**config.mk**
```make
export PLATFORM = asap7
export DESIGN_NAME = multiword_add_seq
export DESIGN_NICKNAME = d
export VERILOG_FILES = /design/src/rtl/multiword_add_seq.sv
export SDC_FILE = /design/constraint.sdc
export NUM_CORES = 1
export LEC_CHECK = 0
export BUFFER_PORTS_ARGS = -buffer_cell BUFx2_ASAP7_75t_R
export CELL_PAD_IN_SITES_DETAIL_PLACEMENT = 0
export CELL_PAD_IN_SITES_GLOBAL_PLACEMENT = 1
export CORE_UTILIZATION = 40
export CORNER = BC
export CTS_CLUSTER_SIZE = 30
export DETAILED_ROUTE_END_ITERATION = 16
export GPL_ROUTABILITY_DRIVEN = 0
export PLACE_DENSITY_LB_ADDON = 0.1
export SLEW_MARGIN = 0
export SYNTH_ARGS = -nofsm -noshare
export SYNTH_HDL_FRONTEND = slang
export SYNTH_SLANG_ARGS = --single-unit
```
**constraint.sdc**
```tcl
# times in ps, capacitances in fF
create_clock -name clk -period 654 [get_ports clk]
set_clock_uncertainty 15 [all_clocks]
set_input_delay 65.4 -clock clk [delete_from_list [all_inputs] [get_ports clk]]
set_output_delay 65.4 -clock clk [all_outputs]
set_load 1 [all_outputs]
```
**src/rtl/multiword_add_seq.sv**
```systemverilog
// multiword_add_seq: wide (16*WORDS-bit) add/subtract built from a single
// 16-bit slice adder. It processes one slice per clock, least significant
// slice first. The carry between slices is held in a register.
// Results and flags are published only on the final slice. Until then the
// partial sums build up in a shadow register, so the outputs stay stable.

module multiword_add_seq #(
  parameter int WORDS = 4
) (
  input  logic                  clk,
  input  logic                  rst,
  input  logic                  start,
  input  logic                  sub,
  input  logic [16*WORDS-1:0]   op_a,
  input  logic [16*WORDS-1:0]   op_b,
  output logic                  busy,
  output logic                  done,
  output logic [16*WORDS-1:0]   result,
  output logic                  carry,
  output logic                  overflow,
  output logic                  zero,
  output logic                  negative
);

  localparam int W     = 16 * WORDS;
  localparam int IDX_W = $clog2(WORDS);

  // state | meaning
  // IDLE  | waiting for start; outputs hold the last result
  // RUN   | one slice per cycle, index counts 0..WORDS-1
  localparam logic [0:0] S_IDLE = 1'b0;
  localparam logic [0:0] S_RUN  = 1'b1;

  logic [0:0]       state_q, state_d;
  logic [IDX_W-1:0] idx_q, idx_d;
  logic [W-1:0]     a_q, a_d;
  logic [W-1:0]     b_q, b_d;
  logic             c_q, c_d;
  logic [W-1:0]     shadow_q, shadow_d;
  logic [W-1:0]     result_q, result_d;
  logic             carry_q, carry_d;
  logic             overflow_q, overflow_d;
  logic             zero_q, zero_d;
  logic             negative_q, negative_d;
  logic             done_q, done_d;

  logic [15:0]      a_sl, b_sl, sum_sl;
  logic             carry_flag, over_sl;
  logic             last_slice;

  // Shared 16-bit slice adder. B is already inverted for subtract, and the
  // initial carry supplies the +1 of the two's complement.
  always_comb begin
    a_sl = '0;
    b_sl = '0;
    for (int i = 0; i < WORDS; i++) begin
      if (idx_q == IDX_W'(i)) begin
        a_sl = a_q[16*i +: 16];
        b_sl = b_q[16*i +: 16];
      end
    end
    {carry_flag, sum_sl} = {1'b0, a_sl} + {1'b0, b_sl} + 17'(c_q);
    over_sl    = (a_sl[15] == b_sl[15]) && (sum_sl[15] != a_sl[15]);
    last_slice = (idx_q == IDX_W'(WORDS - 1));
  end

  // Sequencer next-state: latch operands on start, then one slice per cycle
  always_comb begin
    state_d    = state_q;
    idx_d      = idx_q;
    a_d        = a_q;
    b_d        = b_q;
    c_d        = c_q;
    shadow_d   = shadow_q;
    result_d   = result_q;
    carry_d    = carry_q;
    overflow_d = overflow_q;
    zero_d     = zero_q;
    negative_d = negative_q;
    done_d     = 1'b0;

    case (state_q)
      S_IDLE: begin
        if (start) begin
          a_d     = op_a;
          b_d     = sub ? ~op_b : op_b;
          c_d     = sub;
          idx_d   = '0;
          state_d = S_RUN;
        end
      end
      default: begin
        for (int i = 0; i < WORDS; i++) begin
          if (idx_q == IDX_W'(i)) shadow_d[16*i +: 16] = sum_sl;
        end
        c_d   = carry_flag;
        idx_d = idx_q + IDX_W'(1);
        if (last_slice) begin
          result_d   = shadow_d;
          carry_d    = carry_flag;
          overflow_d = over_sl;
          zero_d     = (shadow_d == '0);
          negative_d = shadow_d[W-1];
          done_d     = 1'b1;
          idx_d      = '0;
          state_d    = S_IDLE;
        end
      end
    endcase
  end

  // State registers; reset aborts any operation in flight
  always_ff @(posedge clk or negedge rst) begin
    if (!rst) begin
      state_q    <= S_IDLE;
      idx_q      <= '0;
      a_q        <= '0;
      b_q        <= '0;
      c_q        <= 1'b0;
      shadow_q   <= '0;
      result_q   <= '0;
      carry_q    <= 1'b0;
      overflow_q <= 1'b0;
      zero_q     <= 1'b0;
      negative_q <= 1'b0;
      done_q     <= 1'b0;
    end else begin
      state_q    <= state_d;
      idx_q      <= idx_d;
      a_q        <= a_d;
      b_q        <= b_d;
      c_q        <= c_d;
      shadow_q   <= shadow_d;
      result_q   <= result_d;
      carry_q    <= carry_d;
      overflow_q <= overflow_d;
      zero_q     <= zero_d;
      negative_q <= negative_d;
      done_q     <= done_d;
    end
  end

  assign busy     = (state_q == S_RUN);
  assign done     = done_q;
  assign result   = result_q;
  assign carry    = carry_q;
  assign overflow = overflow_q;
  assign zero     = zero_q;
  assign negative = negative_q;

endmodule

```
==> flow_summary.yaml, run 1 <==
status:
  status: "complete, no violations"
clocking:
  cts_sinks: 248
  path_clk_slew_ps: 14
  cts_tree: "built"
  cts_resized: 0
  h-tree-depth: 1
  clock_path_buffers: 3
  cts_buffers: 15
  clk_latency_ps: 66
  root_buffer: "BUFx8"
layout:
  fin_nets: 2091
  antenna-diode-count: 0
  fin_cells: 2139
  final_cell_mix: "BUFx2 (252), DFFASRHQNx1 (248), TIEHIx1 (248)"
  drive_gt1_frac: 0.384
  syn2layout_area_growth_pct: 14.8
  layout_commonest_cell: "BUFx2"
setup_path:
  arrival_ps: 610
  max_stage_delay_ps: 51
  critPathKind: "flip-flop to flip-flop"
  crit_slowest_cell: "DFFASRHQNx1"
  cp.required_ps: 688
  cp_max_fo: 69
  cp-start-kind: "flip-flop"
  crit_path_frequent_cell: "AND5x1"
  r2r_slack_ps: 78
  path_cells: "BUFx6f > AO21x1 > FAx1 > INVx1 > FAx1 > INVx1 > OA21x2 > OR4x1 > AO32x1 > XNOR2x2 > AO21x1 > AND5x1 > AND5x1 > AND5x1 > AO31x2"
  end_kind: "flip-flop"
placed_design:
  port_buffers: 201
  dp_cells: 2061
  pre_cts_slack_ps: 122
  hpwl_um: 3980
run:
  cap_violations: 0
synthesis:
  ys_ff_latch: 248
  synth_xor_area_frac: 0.0621
  yosysWarnings: 1
  synth_comb_area_leader: "compound AO/OA/AOI/OAI gates"
  seq_area_frac_synth: 0.418
  synth_cell_types: 52
  ys.flop_type: "DFFASRHQNx1"
  synth_area_um2: 225
  synth_fa_ha_area_frac: 0.00823
  syn_inst: 1521
  synth_compound_area_frac: 0.253
  async_reset_ff_frac: 1.00
  yosys.area_share.simple: 0.195
  synth.avg_cell_area_um2: 0.148
floorplan:
  die_w_um: 25.7
  start_util: 0.405
  coreArea_um2: 556
  die_h_um: 25.7
  rows: 87
  dieArea_um2: 662
  ios: 202
detailed_routing:
  ant_nets: 0
  detail_route.wl_per_cell_um: 2.52
  drtIter0Drc: 368
  wl_m4_um: 317
  m3_length_um: 2690
  drt-vias-per-instance: 7.17
  dr.pass1.iters: 4
  route.detailed.drc: 0
  drt_wl_total_um: 5390
  vias: 15300
  m2Wirelength_um: 2240
global_route:
  grt_use_total: 0.0963
  grt-ovfl-total: 0
  grt_pass1_wl_um: 8140
  grt_pass1_vias: 14000
  grt_max_degree: 106
worst_hold_path:
  hp-class: "input port to flip-flop"
timing:
  hold_violations: 0
  finalCritPeriodShare: 0.880
  tns_ps: 0
  finalWorstSetupSlack_ps: 78.4
  rsz0062_at_grt: "no"
  max_freq_mhz: 1740
  slew_viol_final: 0
  slew_headroom: 0.177
  setup_viol: 0
  tightestPinTransition_ps: 263
  fin_crit_ps: 576
## final timing paths
kind | startpoint | end | cells past startpoint
setup / recovery | idx_q[1] | zero | 15
hold / removal | op_a[59] | a_q[59] | 3
setup reg to reg | idx_q[1] | zero | 15
hold reg to reg | shadow_q[47] | shadow_q[47] | 1
max in group asynchronous | rst | a_q[9] | 5
min in group asynchronous | rst | result[1] | 3
## what timing repair did
| action | CTS | global route |
|---|---|---|
| setup buffers | 0 | 0 |
| hold buffers | 51 | 1 |
| endpoints found under the setup margin | 0 | 0 |
| hold endpoints to repair | 93 | 1 |
## cells in the mapped netlist (all sizes together) (13+ instances only)
cell type / number / area [µm²]
OA211: 27 / 3.15
AOI21: 28 / 3.27
DFFASRHQN: 248 / 94.0
XNOR2: 28 / 4.51
NAND2: 172 / 15.2
XOR2: 59 / 9.48
AND4: 15 / 1.53
OR3: 21 / 1.85
AND3: 39 / 3.41
AND2: 105 / 9.71
OAI21: 34 / 3.97
AOI211: 21 / 3.67
OA21: 133 / 13.6
INV: 124 / 5.47
AO22: 13 / 1.74
OR2: 20 / 1.75
AO211: 38 / 8.86
AO21: 135 / 11.8
BUF: 100 / 8.92
NOR2: 84 / 7.46
## layout make-up
type / count / area (µm²)
Clock inverter: 7 / 0.569
Multi-Input combinational cell: 1048 / 117
Sequential cell: 248 / 94.0
Timing Repair Buffer: 272 / 20.7
Tie cell: 248 / 10.8
Tap cell: 174 / 5.07
Clock buffer: 18 / 5.02
Fill cell: 2954 / 297
Inverter: 124 / 5.48
## worst max-delay path: cells and delay by family, from the launching register on
family | cells | cell delay (ps)
buf+inv | 3 | 56
compound gates | 5 | 135
flops | 1 | 51
fa+ha+maj | 2 | 72
xor+xnor | 1 | 30
simple gates | 4 | 122
## registers in the layout (all words and copies together) (netlist names), 2 cells and up
signal and cells:
b_q 64, idx_q 2, a_q 64, result 64
shadow_q 48
## stage by stage
stage	hold WS, ps	utilization	cell area, µm²
3_3_place_gp	22.8	0.448	249
6_report	8.39	0.465	258
5_1_grt	2.47	0.465	258
3_5_place_dp	23.3	0.448	249
4_1_cts	3.04	0.464	258
2_1_floorplan	21.6	-	236
## cells by family (layout without fill, tap and decap cells)
logic type / Yosys count / after routing
adder cells (fa/ha/maj): 13 / 13
AND/OR/NAND/NOR: 477 / 477
other: 1 / 248
AO/OA/AOI/OAI: 471 / 471
buffers and inverters: 224 / 421
XOR/XNOR: 87 / 87
flip-flops: 248 / 248
## routing by layer
layer / part of all wire / GRT usage / up-vias
M1: - / - / 5740
M2: 0.42 / 0.234 / 8794
M3: 0.50 / 0.200 / 675
M4: 0.059 / 0.0161 / 129
M5: 0.027 / 0.0187 / 0
M6: 0 / 0 / 0
M7: 0 / 0 / -
Power of run 1 is not shown: default switching activity piles up to over one toggle a cycle in this logic, so the estimate is an artifact.
==> inputs of run 2 (changes only) <==
--- a/config.mk
+++ b/config.mk
@@ -14,6 +14,7 @@
 export DETAILED_ROUTE_END_ITERATION = 16
 export GPL_ROUTABILITY_DRIVEN = 0
 export PLACE_DENSITY_LB_ADDON = 0.1
+export RECOVER_POWER = 25
 export SLEW_MARGIN = 0
 export SYNTH_ARGS = -nofsm -noshare
 export SYNTH_HDL_FRONTEND = slang
==> flow_summary.yaml, run 2 (synthesis results as in run 1) <==
timing:
  hold_violations: 0
  finalCritPeriodShare: 0.871
  rsz0062_at_grt: "no"
  fin_crit_ps: 570
  tightestPinTransition_ps: 380
  tns_ps: 0
  max_freq_mhz: 1750
  slew_headroom: -0.187
  setup_viol: 0
  slew_viol_final: 101
detailed_routing:
  drtIter0Drc: 353
  ant_nets: 0
  vias: 15400
  detail_route.wl_per_cell_um: 2.52
  dr.pass1.iters: 4
  drt_wl_total_um: 5390
  drt-vias-per-instance: 7.21
  route.detailed.drc: 0
placed_design:
  dp_cells: 2061
  port_buffers: 201
  hpwl_um: 3980
  dpl_cell_area_um2: 249
run:
  cap_violations: 1
clocking:
  cts_tree: "built"
  h-tree-depth: 1
  clock_path_buffers: 3
  clk_latency_ps: 65
  path_clk_slew_ps: 14
  holdBufCountCts: 51
  cts_resized: 0
  root_buffer: "BUFx8"
  post-cts-setup-buffer-count: 0
  cts_sinks: 248
  cts_buffers: 15
floorplan:
  start_util: 0.405
  die_w_um: 25.7
  rows: 87
  die_h_um: 25.7
  coreArea_um2: 556
  ios: 202
  dieArea_um2: 662
setup_path:
  cp_max_fo: 69
  crit_path_end: "zero"
  r2r_slack_ps: 84
  rr_endpoint: "zero"
  r2r_start: "idx_q[1]"
  end_kind: "flip-flop"
  crit_start: "idx_q[1]"
  critPathKind: "flip-flop to flip-flop"
  cp.required_ps: 688
  arrival_ps: 604
  r2r_cells: 15
  cp-start-kind: "flip-flop"
global_route:
  grt_use_total: 0.0963
  grt_pass1_vias: 14000
  grt-ovfl-total: 0
  grt_pass1_wl_um: 8140
  grt_max_degree: 106
layout:
  drive_gt1_frac: 0.384
  fillerInstances: 2958
  seq_area_um2: 94.0
  fin_nets: 2091
  multi_input_area_um2: 117
  final_area_um2: 258
  final_util: 0.464
  antenna-diode-count: 0
  layout_commonest_cell: "BUFx2"
  final_cell_mix: "BUFx2 (256), DFFASRHQNx1 (248), TIEHIx1 (248)"
  syn2layout_area_growth_pct: 14.6
  fin_cells: 2139
worst_hold_path:
  hp-class: "input port to flip-flop"
status:
  violations: "max-capacitance violations, max-slew violations"
  status: "finished with violations"
-- run 2: changes by cell type in the layout (fill, tap and decap cells not counted) --
| cell | before | now |
|---|---|---|
| BUFx5 | 1 | 0 |
| BUFx6f | 5 | 3 |
| BUFx2 | 252 | 256 |
| BUFx16f | 13 | 12 |
-- run 2: how the worst min path moves through the flow --
stage                         to  cells past startpoint          from
floorplan           shadow_q[47]                      1  shadow_q[47]
global placement     shadow_q[4]                      1   shadow_q[4]
detailed placement  shadow_q[47]                      1  shadow_q[47]
CTS                   result[28]                      2           rst
global route             a_q[28]                      3      op_a[28]
finish                   a_q[59]                      3      op_a[59]
-- run 2: worst max-delay path, cell delays in order, from the launching register on --
cell         delay (ps)
DFFASRHQNx1          51
BUFx6f               23
AO21x1               49
FAx1                 42
INVx1                19
FAx1                 30
INVx1                13
OA21x2               15
OR4x1                29
AO32x1               40
XNOR2x2              30
AO21x1               13
AND5x1               31
AND5x1               30
AND5x1               32
AO31x2               16
-- run 2: stage by stage --
stage,hold slack [ps],setup slack (ps)
after detailed placement,23.3,122
after global routing,2.47,80.4
after floorplan,21.6,92.7
final,8.25,84.2
after CTS,3.04,120
after global placement,22.8,126
-- run 2: cell type report --
cell class	count	area share
multi-input combinational	1048	0.452
sequential	248	0.364
timing repair buffer	272	0.0785
tie	248	0.0421
inverter	124	0.0213
tap	174	0.0197
clock buffer	18	0.0194
clock inverter	7	0.00220
-- run 2: routing by layer --
metal  GRT usage  vias up  wire (µm)
M2         0.234     8852       2230
M3         0.200      696       2690
M1             -     5740          -
M5        0.0187        0        143
M7             0        -          0
M4        0.0161      127        320
M6             0        0          0
Power of run 2 is left out for the same reason.
==> inputs of run 3 (changes only) <==
==> constraint.sdc (replaced) <==
# times in ps, capacitances in fF
create_clock -name clk -period 655 [get_ports clk]
set_clock_uncertainty 15 [all_clocks]
set_input_delay 65.5 -clock clk [delete_from_list [all_inputs] [get_ports clk]]
set_output_delay 65.5 -clock clk [all_outputs]
set_load 1 [all_outputs]
==> flow_summary.yaml, run 3 (synthesis results as in run 1) <==
clocking:
  post-cts-setup-buffer-count: 0
  path_clk_slew_ps: 18
  cts_buffers: 15
  cts_resized: 0
  clk_latency_ps: 69
  holdBufCountCts: 52
  clock_path_buffers: 3
  cts_tree: "built"
  root_buffer: "BUFx8"
  cts_sinks: 248
  h-tree-depth: 1
timing:
  slew_viol_final: 101
  slew_headroom: -0.224
  fin_crit_ps: 573
  hold_violations: 0
  tightestPinTransition_ps: 392
  rsz0062_at_grt: "no"
  max_freq_mhz: 1740
  tns_ps: 0
  finalCritPeriodShare: 0.875
  setup_viol: 0
floorplan:
  start_util: 0.405
  ios: 202
  dieArea_um2: 662
  die_h_um: 25.7
  coreArea_um2: 556
  die_w_um: 25.7
  rows: 87
detailed_routing:
  wl_m4_um: 345
  drt-vias-per-instance: 7.13
  m2Wirelength_um: 2210
  ant_nets: 0
  detail_route.wl_per_cell_um: 2.52
  vias: 15300
  drt_wl_total_um: 5390
  routed.top_layer: "M5"
  drtIter0Drc: 345
  dr.pass1.iters: 4
  m3_length_um: 2680
  route.detailed.drc: 0
setup_path:
  cp-start-kind: "flip-flop"
  path_buf_inv: 3
  critPathKind: "flip-flop to flip-flop"
  path_cells: "BUFx6f > AO21x1 > FAx1 > INVx1 > FAx1 > INVx1 > OA21x2 > OR4x1 > AO32x1 > XNOR2x2 > AO21x1 > AND5x1 > AND5x1 > AND5x1 > AO31x2"
  r2r_start: "idx_q[1]"
  arrival_ps: 610
  rr_endpoint: "zero"
  max_stage_delay_ps: 51
  critical-path-top-delay-family: "compound AO/OA/AOI/OAI gates"
  cp.required_ps: 692
  r2r_slack_ps: 82
  crit_slowest_cell: "DFFASRHQNx1"
  cp_max_fo: 69
  crit_path_frequent_cell: "AND5x1"
  r2r_cells: 15
  end_kind: "flip-flop"
layout:
  fin_nets: 2091
  syn2layout_area_growth_pct: 14.8
  drive_gt1_frac: 0.385
  antenna-diode-count: 0
  final_cell_mix: "BUFx2 (261), DFFASRHQNx1 (248), TIEHIx1 (248)"
  fillerInstances: 2901
  layout_commonest_cell: "BUFx2"
placed_design:
  port_buffers: 201
  hpwl_um: 3980
global_route:
  grt_pass1_vias: 13900
  grt_use_total: 0.0963
  grt_max_degree: 106
  grt_pass1_wl_um: 8130
  grt-ovfl-total: 0
worst_hold_path:
  worstHoldStart: "op_a[60]"
  hold_end: "a_q[60]"
  hp-class: "input port to flip-flop"
  whs_path_depth: 3
status:
  status: "finished with violations"
  violations: "max-capacitance violations, max-slew violations"
run:
  cap_violations: 1
[run 3: cell types whose count changed in the layout (fill, tap and decap cells not counted)]
| cell | change |
|---|---|
| INVx8 | +1 |
| BUFx2 | +5 |
| BUFx8 | -1 |
| INVx3 | -4 |
| BUFx12 | +2 |
| INVx4 | -2 |
[run 3: worst max-delay path by stage]
| stage | from | end | slack [ps] | depth (start not counted) |
|---|---|---|---|---|
| floorplan | idx_q[0] | zero | 94 | 22 |
| global placement | idx_q[0] | zero | 127 | 16 |
| detailed placement | idx_q[0] | zero | 123 | 12 |
| CTS | idx_q[0] | zero | 118 | 16 |
| global route | idx_q[1] | zero | 79 | 15 |
| finish | idx_q[1] | zero | 82 | 15 |
[run 3: final cells by class]
class,count,area [µm²],share of cell area
clock buffer,24,5.67,0.0220
clock inverter,2,0.248,0.000960
inverter,124,5.48,0.0212
multi-input combinational,1048,117,0.452
sequential,248,94.0,0.364
tap,174,5.07,0.0196
tie,248,10.8,0.0420
timing repair buffer,272,20.2,0.0784
[run 3: worst min-delay path: cells and delay by family]
kind                   cells  cell delay (ps)
buffers and inverters      1               11
AO/OA/AOI/OAI              1               13
AND/OR/NAND/NOR            1               11
[run 3: stage by stage]
step / hold WS, ps / util / cell area, µm² / instances / setup slack [ps]
after floorplan: 21.6 / - / 236 / 1768 / 93.7
after global placement: 22.8 / 0.448 / 249 / 2061 / 127
after detailed placement: 23.2 / 0.448 / 249 / 2061 / 123
after CTS: 1.27 / 0.465 / 258 / 2139 / 118
after global routing: 1.09 / 0.465 / 258 / 2140 / 78.7
final: 2.88 / 0.465 / 258 / 2140 / 81.7
[run 3: layer usage]
| metal | global-route usage | vias up |
|---|---|---|
| M1 | - | 5740 |
| M2 | 0.234 | 8704 |
| M3 | 0.198 | 688 |
| M4 | 0.0188 | 130 |
| M5 | 0.0193 | 0 |
| M6 | 0 | 0 |
| M7 | 0 | - |
Power of run 3 is left out for the same reason.
